<file path="src/rtl/debug_ctrl.sv">
// Byte-command debug controller: program load, breakpoint, run/step/halt, and a little-endian PC/register/memory dump.
// Commands take effect on the edge after i_rx_valid; each dump byte waits for i_tx_done before the next o_tx_start.
module debug_ctrl #(
    parameter int DATA_WIDTH = 32,
    parameter int NUM_REGS   = 32,
    parameter int NUM_MEM    = 16
) (
    input  logic                        i_clock,
    input  logic                        i_reset,
    input  logic                        i_rx_valid,
    input  logic [7:0]                  i_rx_byte,
    input  logic                        i_tx_done,
    output logic                        o_tx_start,
    output logic [7:0]                  o_tx_byte,
    input  logic                        i_finish,
    input  logic [DATA_WIDTH-1:0]       i_pc,
    input  logic [DATA_WIDTH-1:0]       i_reg,
    input  logic [DATA_WIDTH-1:0]       i_mem,
    output logic [$clog2(NUM_REGS)-1:0] o_reg_sel,
    output logic [$clog2(NUM_MEM)-1:0]  o_mem_sel,
    output logic [DATA_WIDTH-1:0]       o_instruccion,
    output logic [DATA_WIDTH-1:0]       o_address,
    output logic                        o_loading,
    output logic                        o_start,
    output logic                        o_step,
    output logic                        o_reg_send,
    output logic                        o_mem_send
);

    localparam int NB  = DATA_WIDTH / 8;
    localparam int CW  = (NB > 1) ? $clog2(NB) : 1;
    localparam int RSW = $clog2(NUM_REGS);
    localparam int MSW = $clog2(NUM_MEM);

    typedef enum logic [2:0] {IDLE, LOAD, BKPT, RUN, DUMP} state_t;
    typedef enum logic [1:0] {PH_PC, PH_REG, PH_MEM} phase_t;

    state_t                state, state_nxt;
    phase_t                phase;
    logic                  ds_wait;
    logic [CW-1:0]         rx_cnt, tx_cnt;
    logic [DATA_WIDTH-1:0] col, load_addr, bkpt, shreg;
    logic                  bkpt_en;

    logic [DATA_WIDTH-1:0] assembled, src;
    logic                  rx_last, word_last, dump_last, bkpt_hit;

    always_comb begin
        assembled = (col >> 8) | (DATA_WIDTH'(i_rx_byte) << (DATA_WIDTH - 8));
        rx_last   = i_rx_valid && (rx_cnt == CW'(NB - 1));
        bkpt_hit  = bkpt_en && (i_pc == bkpt);
        word_last = ds_wait && i_tx_done && (tx_cnt == CW'(NB - 1));
        dump_last = word_last && (phase == PH_MEM) && (o_mem_sel == MSW'(NUM_MEM - 1));
        src       = (phase == PH_PC) ? i_pc : (phase == PH_REG) ? i_reg : i_mem;
    end

    always_ff @(posedge i_clock or negedge i_reset) begin
        if (!i_reset) state <= IDLE;
        else          state <= state_nxt;
    end

    always_comb begin
        state_nxt  = state;
        o_start    = 1'b0;
        o_reg_send = 1'b0;
        o_mem_send = 1'b0;
        unique case (state)
            IDLE: begin
                if (i_rx_valid) begin
                    case (i_rx_byte)
                        8'h4C:   state_nxt = LOAD;
                        8'h42:   state_nxt = BKPT;
                        8'h52:   state_nxt = i_finish ? DUMP : RUN;
                        8'h53:   state_nxt = DUMP;
                        default: state_nxt = IDLE;
                    endcase
                end
            end
            LOAD, BKPT: begin
                if (rx_last) state_nxt = IDLE;
            end
            RUN: begin
                o_start = 1'b1;
                if (i_finish || bkpt_hit || (i_rx_valid && i_rx_byte == 8'h48))
                    state_nxt = DUMP;
            end
            DUMP: begin
                o_reg_send = (phase == PH_REG);
                o_mem_send = (phase == PH_MEM);
                if (dump_last) state_nxt = IDLE;
            end
            default: state_nxt = IDLE;
        endcase
    end

    always_ff @(posedge i_clock or negedge i_reset) begin
        if (!i_reset) begin
            phase         <= PH_PC;
            ds_wait       <= 1'b0;
            rx_cnt        <= '0;
            tx_cnt        <= '0;
            col           <= '0;
            load_addr     <= '0;
            bkpt          <= '0;
            bkpt_en       <= 1'b0;
            shreg         <= '0;
            o_reg_sel     <= '0;
            o_mem_sel     <= '0;
            o_tx_start    <= 1'b0;
            o_tx_byte     <= '0;
            o_instruccion <= '0;
            o_address     <= '0;
            o_loading     <= 1'b0;
            o_step        <= 1'b0;
        end else begin
            o_loading     <= 1'b0;
            o_instruccion <= '0;
            o_address     <= '0;
            o_step        <= 1'b0;
            o_tx_start    <= 1'b0;

            if (state == IDLE && i_rx_valid) begin
                case (i_rx_byte)
                    8'h5A:   load_addr <= '0;
                    8'h43:   bkpt_en   <= 1'b0;
                    8'h53:   o_step    <= !i_finish;
                    default: ;
                endcase
            end

            if ((state == LOAD || state == BKPT) && i_rx_valid) begin
                col    <= assembled;
                rx_cnt <= rx_last ? '0 : rx_cnt + CW'(1);
                if (rx_last && state == LOAD) begin
                    o_loading     <= 1'b1;
                    o_instruccion <= assembled;
                    o_address     <= load_addr;
                    load_addr     <= load_addr + DATA_WIDTH'(NB);
                end
                if (rx_last && state == BKPT) begin
                    bkpt    <= assembled;
                    bkpt_en <= 1'b1;
                end
            end

            // Dump bookkeeping idles at PC/index 0 so every dump starts clean.
            if (state != DUMP) begin
                phase     <= PH_PC;
                ds_wait   <= 1'b0;
                tx_cnt    <= '0;
                o_reg_sel <= '0;
                o_mem_sel <= '0;
                o_tx_byte <= '0;
            end else if (!ds_wait) begin
                shreg      <= src >> 8;
                o_tx_byte  <= src[7:0];
                o_tx_start <= 1'b1;
                ds_wait    <= 1'b1;
                tx_cnt     <= '0;
            end else if (i_tx_done) begin
                if (!word_last) begin
                    o_tx_byte  <= shreg[7:0];
                    shreg      <= shreg >> 8;
                    o_tx_start <= 1'b1;
                    tx_cnt     <= tx_cnt + CW'(1);
                end else begin
                    ds_wait <= 1'b0;
                    tx_cnt  <= '0;
                    case (phase)
                        PH_PC:  phase <= PH_REG;
                        PH_REG: begin
                            if (o_reg_sel == RSW'(NUM_REGS - 1)) phase <= PH_MEM;
                            else                                 o_reg_sel <= o_reg_sel + RSW'(1);
                        end
                        PH_MEM: begin
                            if (o_mem_sel != MSW'(NUM_MEM - 1)) o_mem_sel <= o_mem_sel + MSW'(1);
                        end
                        default: phase <= PH_PC;
                    endcase
                end
            end
        end
    end

endmodule
</file>
<file path="config.mk">
export PLATFORM = ihp-sg13g2
export DESIGN_NAME = debug_ctrl
export DESIGN_NICKNAME = d
export VERILOG_FILES = /design/src/rtl/debug_ctrl.sv
export SDC_FILE = /design/constraint.sdc
export NUM_CORES = 1
export LEC_CHECK = 0
export BUFFER_PORTS_ARGS = -buffer_cell sg13g2_buf_1
export CAP_MARGIN = 10
export CORE_MARGIN = 24
export CORE_UTILIZATION = 55
export DETAILED_ROUTE_END_ITERATION = 16
export GPL_TIMING_DRIVEN = 0
export PLACE_DENSITY = 0.79
export SLEW_MARGIN = 10
export SYNTH_ARGS = -nofsm -noshare
export SYNTH_HDL_FRONTEND = slang
export SYNTH_SLANG_ARGS = --single-unit
</file>
<file path="constraint.sdc">
create_clock -name i_clock -period 2.51 [get_ports i_clock]
set_input_delay 0.251 -clock i_clock [delete_from_list [all_inputs] [get_ports i_clock]]
set_output_delay 0.251 -clock i_clock [all_outputs]
set_load 0.02 [all_outputs]
</file>
== Word level (Yosys, flattened, before mapping) ==
Index checks and enable logic that the tools add are counted.
Widths: inputs -> output; s select.

* Equal/unequal tests: 31
* Reductions and logical operators: 31
* Mux-type cells: 65
* Bitwise gates (word level): 2
* Add/subtract/negate cells: 5

{| class="wikitable"
|+ Operators by type and width
! operator !! number
|-
| $mux 32 || 13
|-
| $eq 8x7->1 const B || 7
|-
| $add 32x3->32 const B || 1
|-
| $eq 32x32->1 || 1
|-
| $mux 8 || 4
|-
| $or 24x32->32 || 1
|-
| $mux 5 || 6
|-
| $mux 4 || 6
|-
| $pmux 3 s4 || 2
|-
| $mux 2 || 10
|-
| $mux 1 || 18
|-
| $mux 3 || 5
|-
| $reduce_and 5->1 || 3
|-
| $ne 2x2->1 const B || 7
|-
| $reduce_bool 2->1 || 6
|-
| $logic_and 1x1->1 || 11
|-
| $eq 2x2->1 const B || 3
|-
| $eq 3x2->1 const B || 2
|-
| $ne 3x2->1 const B || 2
|-
| $pmux 2 s3 || 1
|-
| $add 5x1->5 const B || 1
|-
| $eq 5x5->1 const B || 1
|-
| $add 2x1->2 const B || 2
|-
| $add 4x1->4 const B || 1
|-
| 17 further kinds || 20
|}

* Flip-flop bits (word level): 223

== Logic depth before layout (Yosys ltp) ==
Gate-level depths: netlist (run 1).

* Depth after elaboration: 7
* Depth in mapped cells: 9

== Worst setup path after synthesis (run 1) ==
Ideal clock, no wire load.

* Kind: flip-flop to flip-flop
* From: register load_addr[2]
* To: register load_addr[28]
* Path buffers: 3
* Setup slack: 1155 ps
* Data required time: 2388 ps
* Arrival: 1234 ps
* Cell stages (with the launch flop): 9
* Cells stage by stage: dfrbpq_1 > buf_8 > and4_1 > buf_8 > nand3_1 > or4_1 > buf_1 > nor4_2 > mux2_1

* Word-level cells in the longest chain between the ends: 3

{| class="wikitable"
|+ RTL lines
! item !! RTL line !! RTL
|-
| start: declaration || 42 || <nowiki>logic [DATA_WIDTH-1:0] col, load_addr, bkpt, shreg;</nowiki>
|-
| start signal: assignment || 138 || <nowiki>load_addr <= load_addr + DATA_WIDTH'(NB);</nowiki>
|-
| $add 32x3->32 || 138 ||
|-
| $mux 32 || 134 || <nowiki>if (rx_last && state == LOAD) begin</nowiki>
|-
| $mux 32 || 131 || <nowiki>if ((state == LOAD || state == BKPT) && i_rx_valid) begin</nowiki>
|}

Every way passes these cells.
A chain may end at the register's enable or synchronous reset.

== Final worst setup path (run 1) ==
* From: register state[1]
* To: output port o_mem_send

* Word-level cells in the longest chain between the ends: 2

{| class="wikitable"
|+ RTL lines
! item !! RTL line !! RTL
|-
| start: declaration || 38 || <nowiki>state_t state, state_nxt;</nowiki>
|-
| start signal: assignment || 59 || <nowiki>else state <= state_nxt;</nowiki>
|-
| $eq 3x3->1 || 67 || <nowiki>unique case (state)</nowiki>
|-
| $mux 1 || 67 ||
|-
| end: declaration || 27 || <nowiki>output logic o_mem_send</nowiki>
|}

Every way passes these cells.

==> flow_metrics.env, run 1 <==
export IMPL_cap_viol_max_count=0
export IMPL_finalWorstSetupSlack_ns=0.814
export IMPL_p_int_uw=7640
export IMPL_cp_arrival_ns=1.44
export IMPL_grt_pass1_vias=7819
export IMPL_period_needed_ns=1.70
export IMPL_die_y_um=226
export IMPL_yosysTopAreaCell="dfrbpq_1"
export IMPL_fin_skew_ns=0.00485
export IMPL_cts_buffers=31
export IMPL_drc_errors=0
export IMPL_fin_total_pwr_uw=9590
export IMPL_num_io_pins=196
export IMPL_clockBufferDepth=3
export IMPL_r2r_setup_slack_ns=0.84
export IMPL_synth_ff_type="dfrbpq_1"
export IMPL_hpwl_mm=32.2
export IMPL_synth_seq_area_share=0.581
export IMPL_antenna_found_initial=0
export IMPL_netlist_area_leader_share=0.581
export IMPL_grt_pass1_wl_mm=59.9
export IMPL_p_clk_frac=0.280
export IMPL_grt_max_degree=9
export IMPL_setup_viol=0
export IMPL_routed_wl_mm=40.6
export IMPL_dp_cells=1177
export IMPL_min_delay_path_class="input pin to register"
export IMPL_die_area_um2=51100
export IMPL_ant_nets=0
export IMPL_postLayoutCoreUtil=0.672
export IMPL_post_cts_resized=0
export IMPL_slew_headroom=0.870
export IMPL_cts_tree="built"
export IMPL_cts_setup_buffers=0
export IMPL_cp_end_kind="primary output"
export IMPL_worstSkewPairLatency_ns=0.30
export IMPL_synth_area_um2=17500
export IMPL_postSynthAreaPerCell_um2=19.2
export IMPL_vdd_drop_max_v=0.00557
export IMPL_fmax_mhz=590
export IMPL_tightest_slew_ns=0.327
export IMPL_holdBufCountCts=0
export IMPL_finalHoldViolCount=0
export IMPL_vias=7585
export IMPL_gp_congestion=0.619
export IMPL_clk_pin_slew_ns=0.03
export IMPL_crit_fanout=8
export IMPL_ys_ff_latch=207
export IMPL_combPwrFrac=0.139
export IMPL_first_pass_iters=4
export IMPL_p_leak_uw=0.773
export IMPL_layoutNonFillerInstCount=1211
export IMPL_diodes=0
export IMPL_netSwitchingPower_uw=1960
export IMPL_syn_inst=907
export IMPL_status="completed"
export IMPL_finalCritPeriodShare=0.676
export IMPL_drv_fanout=0
export IMPL_routedWlPerCell_um=33.5
export IMPL_numPortBuffers=193
export IMPL_yosysUniqueCellTypes=31
export IMPL_areaGrowthSynthToFinish_pct=19.2
export IMPL_fillers=1436
export IMPL_maxSlewViolCount=0
export IMPL_dp_slack_ns=0.745
export IMPL_rsz0062_at_grt="false"
export IMPL_yosys_warnings=1
export IMPL_synth_area_leaders="dfrbpq_1, mux2_1, and2_1, o21ai_1, nor2_1"
export IMPL_die_w_um=226
export IMPL_cp_start_kind="register"
export IMPL_row_count=46
export IMPL_via_per_inst=6.26
export IMPL_cp_required_ns=2.26
export IMPL_synthesis_nets=1016
export IMPL_seqPwrFrac=0.581
export IMPL_drive_gt1_frac=0.0438
export IMPL_nets=1319
export IMPL_htree_levels=2
export IMPL_track_usage=0.103
export IMPL_core_um2=31000
export IMPL_power_density_nw_per_um2=461
export IMPL_tap_cells=0
export IMPL_gr_total_overflow=0
export IMPL_start_util=0.564
export IMPL_synth_most_common_cell="dfrbpq_1"
export IMPL_cts_sinks=207
export IMPL_critPathKind="register to primary output"
export IMPL_yosys_top_cells_count="dfrbpq_1, mux2_1, and2_1"
export IMPL_setup_tns_ns=0
export IMPL_drt_iter0_drc=516
export IMPL_swShare=0.204
export IMPL_clockRootBuffer="buf_8"
## stage by stage
step / area [um^2] / hold slack (ns)
6_report: 20800 / 0.143
5_1_grt: 20800 / 0.132
4_1_cts: 20800 / 0.128
3_5_place_dp: 19400 / 0.265
3_3_place_gp: 18900 / 0.264
2_1_floorplan: 17500 / 0.253
## power groups by stage
stage	registers, uW	clock network, uW	logic (uW)
after floorplan	5540	0	820
final	5570	2690	1330
after detailed placement	5610	0	1320
after global routing	5630	2810	1470
after global placement	5660	0	1210
after CTS	5580	2700	1330
## area by class of cell
class                           count  area, um^2  share of cell area
Sequential cell                   207       10100               0.487
Multi-Input combinational cell    612        6610               0.318
Timing Repair Buffer              270        1960              0.0942
Clock buffer                       33        1390              0.0667
Buffer                             66         581              0.0279
Inverter                           22         122             0.00584
Clock inverter                      1        5.44            0.000262
## kinds of logic (layout without fill, tap and decap cells)
kind of cell	after synthesis	after routing	share of synthesized area
buffers and inverters	88	392	0.0402
XOR/XNOR	38	38	0.0316
multiplexers	97	97	0.101
AO/OA/AOI/OAI	130	130	0.0693
AND/OR/NAND/NOR	347	347	0.177
flip-flops	207	207	0.581
## critical path, stage by stage, from the launching register on
cell,delay [ns]
dfrbpq_1,0.17
buf_2,0.11
nor2_1,0.13
nand2_1,0.15
buf_1,0.15
buf_1,0.21
nor2_1,0.09
buf_1,0.14
## state kept, by name, summed over array words and instances, names as in the netlist, 4 cells and up
| register | count |
|---|---|
| o_address | 32 |
| bkpt | 32 |
| col | 24 |
| load_addr | 32 |
| o_reg_sel | 5 |
| o_tx_byte | 8 |
| o_mem_sel | 4 |
| o_instruccion | 32 |
| shreg | 24 |
## final timing paths
path	from	endpoint	depth (start not counted)
min in group asynchronous	i_reset	shreg[21]$_DFFE_PN0P_	3
max reg2reg	phase[0]$_DFFE_PN0P_	shreg[15]$_DFFE_PN0P_	9
min	i_finish	o_step$_DFF_PN0_	2
max	state[1]$_DFFE_PN0P_	o_mem_send	7
min reg2reg	load_addr[1]$_DFFE_PN0P_	load_addr[1]$_DFFE_PN0P_	1
max in group asynchronous	i_reset	o_instruccion[17]$_DFF_PN0_	6
## cells in the final DEF (no fill, tap or decap), drive strengths merged, types with 3 or more instances in the layout
cell    synthesis  final
and4            7      7
a22oi           3      3
inv            22     23
and3            9      9
nor3           14     14
nand2b         36     36
xor2           28     28
nand3          33     33
nand2          58     58
a21oi          50     50
buf            66    369
a21o            4      4
dfrbpq        207    207
and2           77     77
o21ai          71     71
nor2b           7      7
mux2           97     97
nor2           68     68
xnor2          10     10
nor4           11     11
nand4          20     20
## layer usage
| layer | routed length (um) | global-route usage | share of wire | up-vias |
|---|---|---|---|---|
| Metal1 | - | - | - | 3859 |
| Metal2 | 20900 | 0.256 | 0.52 | 3499 |
| Metal3 | 18400 | 0.165 | 0.45 | 223 |
| Metal4 | 1270 | 0.00154 | 0.031 | 4 |
| Metal5 | 13 | 0 | 0.00032 | - |
Note: power is estimated with default switching activity, not from simulation.
==> inputs of run 2 (changes only) <==
Settings changed: ABC_AREA set to 1, CORE_UTILIZATION 55 to 50, PLACE_DENSITY 0.79 to 0.76.
Clock period 2.51 ns to 1.55 ns, I/O delays scaled along.
==> flow_metrics.env, run 2 <==
export IMPL_fin_total_pwr_uw=14600
export IMPL_synth_most_common_cell="dfrbpq_1"
export IMPL_yosys_warnings=1
export IMPL_first_pass_iters=5
export IMPL_ys_ff_latch=207
export IMPL_drc_errors=0
export IMPL_dr_wl_metal3_mm=17.6
export IMPL_core_um2=32600
export IMPL_final_cell_mix="buf_1, dfrbpq_1, nand2_1"
export IMPL_synth_ff_type="dfrbpq_1"
export IMPL_cp_end_kind="register"
export IMPL_rr_endpoint="load_addr[28]$_DFF_PN0_"
export IMPL_die_y_um=232
export IMPL_synth_area_leaders="dfrbpq_1, nand2_1, o21ai_1, nor2_1, inv_1"
export IMPL_p_leak_uw=0.883
export IMPL_route_metal4_wl_mm=1.95
export IMPL_tap_cells=0
export IMPL_drive_gt1_frac=0.0561
export IMPL_postSynthAreaPerCell_um2=16.2
export IMPL_status="completed"
export IMPL_row_count=47
export IMPL_crit_fanout=4
export IMPL_final_common_cell="buf_1"
export IMPL_drv_fanout=0
export IMPL_clk_pin_slew_ns=0.03
export IMPL_areaGrowthSynthToFinish_pct=20.9
export IMPL_critPathTopFamily="simple AND/OR/NAND/NOR gates"
export IMPL_wl_metal2_mm=21.3
export IMPL_cpMaxStageDelayCell="dfrbpq_1"
export IMPL_antenna_found_initial=0
export IMPL_routed_wl_mm=40.9
export IMPL_synthesis_nets=1151
export IMPL_ant_nets=0
export IMPL_fin_skew_ns=0.0130
export IMPL_nets=1463
export IMPL_hpwl_mm=32.6
export IMPL_fmax_mhz=664
export IMPL_drt_iter0_drc=459
export IMPL_tightest_slew_ns=0.293
export IMPL_die_area_um2=53700
export IMPL_finalHoldViolCount=0
export IMPL_finalCritPeriodShare=0.972
export IMPL_max_stage_delay_ns=0.24
export IMPL_r2r_setup_slack_ns=0.04
export IMPL_grt_max_degree=9
export IMPL_path_cells="inv_2 > nor3_2 > nand2_2 > buf_1 > nor2_2 > nand4_1 > buf_4 > nor3_2 > inv_2 > nor3_2 > nor2_1 > nor2_1"
export IMPL_slew_headroom=0.883
export IMPL_numPortBuffers=195
export IMPL_cap_viol_max_count=0
export IMPL_grt_pass1_vias=8253
export IMPL_start_util=0.518
export IMPL_worstReg2RegStart="state[0]$_DFFE_PN0P_"
export IMPL_worstHoldStart="i_tx_done"
export IMPL_cp_start_kind="register"
export IMPL_htree_levels=2
export IMPL_finalWorstSetupSlack_ns=0.0434
export IMPL_hold_end="tx_cnt[0]$_DFFE_PN0P_"
export IMPL_gr_total_overflow=0
export IMPL_vdd_drop_max_v=0.0128
export IMPL_crit_buf_inv=4
export IMPL_num_io_pins=196
export IMPL_cp_required_ns=1.73
export IMPL_clockRootBuffer="buf_8"
export IMPL_dp_slack_ns=-0.330
export IMPL_yosysUniqueCellTypes=26
export IMPL_period_needed_ns=1.51
export IMPL_syn_inst=1042
export IMPL_via_per_inst=6.07
export IMPL_min_delay_path_class="input pin to register"
export IMPL_gp_congestion=0.607
export IMPL_die_w_um=232
export IMPL_rr_worst_depth=12
export IMPL_netlist_area_leader_share=0.601
export IMPL_cpMostUsedCell="nor3_2"
export IMPL_cts_sinks=207
export IMPL_synth_seq_area_share=0.601
export IMPL_clockBufferDepth=3
export IMPL_setup_viol=0
export IMPL_critPathKind="register to register"
export IMPL_cts_buffers=31
export IMPL_track_usage=0.0970
export IMPL_yosysTopAreaCell="dfrbpq_1"
export IMPL_cts_tree="built"
export IMPL_worstSkewPairLatency_ns=0.30
export IMPL_cp_arrival_ns=1.68
export IMPL_routedWlPerCell_um=30.1
export IMPL_grt_pass1_wl_mm=60.0
export IMPL_holdBufCountCts=0
export IMPL_synth_area_um2=16900
export IMPL_maxSlewViolCount=0
export IMPL_hold_depth=3
export IMPL_diodes=0
export IMPL_yosys_top_cells_count="dfrbpq_1, nand2_1, inv_1"
export IMPL_power_density_nw_per_um2=717
export IMPL_vias=8219
run 2: cell count changes in the layout (fill, tap and decap cells not counted), sizes merged, moves of 12 or more:
cell,before,now
nand2,58,190
inv,23,139
mux2,97,0
and2,77,1
nor2,68,108
a22oi,3,35
o21ai,71,102
xor2,28,6
nand2b,36,17
nand3,33,52
nor2b,7,25
nand4,20,6
nor3,14,28
buf,369,357
run 2: logic make-up after synthesis:
logic type / Yosys count / share of synthesized area
AO/OA/AOI/OAI: 204 / 0.115
XOR/XNOR: 16 / 0.0138
buffers and inverters: 183 / 0.0643
flip-flops: 207 / 0.601
AND/OR/NAND/NOR: 432 / 0.205
run 2: through the flow:
stage	utilization	instances	instance area, um^2	setup TNS, ns	hold slack (ns)
after floorplan	-	1042	16900	0	0.252
after global placement	0.561	1237	18300	-731.28	0.265
after detailed placement	0.578	1315	18800	-5.70	0.266
after CTS	0.623	1350	20300	0	0.0501
after global routing	0.626	1355	20400	-0.0452	0.0767
final	0.626	1355	20400	0	0.0705
run 2: worst min-delay path, delay by kind of cell:
kind | cells | cell delay (ns)
simple gates | 2 | 0.10
buf+inv | 1 | 0.07
run 2: layout make-up:
class	instances	area [um^2]
timing repair buffer	280	2080
multi-input combinational	652	5680
fill	1603	12200
inverter	138	758
clock inverter	1	5.44
buffer	44	332
clock buffer	33	1390
sequential	207	10100
run 2: where the power goes:
group	internal [uW]	switching, uW	total [uW]
Clock	2850	1500	4350
Sequential	7810	135	7950
Combinational	753	1570	2330
run 2: how the worst max path moves through the flow:
stage / cells after the start / endpoint / slack (ns) / from
after floorplan: 10 / load_addr[28]$_DFF_PN0_ / 0.38 / state[0]$_DFFE_PN0P_
after global placement: 1 / o_instruccion[13]$_DFF_PN0_ / -3.59 / i_reset
after detailed placement: 10 / shreg[8]$_DFFE_PN0P_ / -0.33 / phase[1]$_DFFE_PN0P_
after CTS: 11 / load_addr[13]$_DFF_PN0_ / 0.006 / state[2]$_DFFE_PN0P_
after global routing: 12 / load_addr[28]$_DFF_PN0_ / -0.03 / state[0]$_DFFE_PN0P_
final: 12 / load_addr[28]$_DFF_PN0_ / 0.04 / state[0]$_DFFE_PN0P_
run 2: repair_timing:
| item | 4_1_cts | 5_1_grt |
|---|---|---|
| gates resized for setup | 14 | 17 |
| setup buffers | 1 | 6 |
| setup endpoints to repair | 41 | 61 |
| pin swaps | 1 | 4 |
run 2: metal layers:
layer | vias up | global-route usage | part of all wire
Metal4 | 0 | 0.00490 | 0.048
Metal1 | 4164 | - | -
Metal5 | - | 0 | 0
Metal3 | 263 | 0.150 | 0.43
Metal2 | 3792 | 0.244 | 0.52
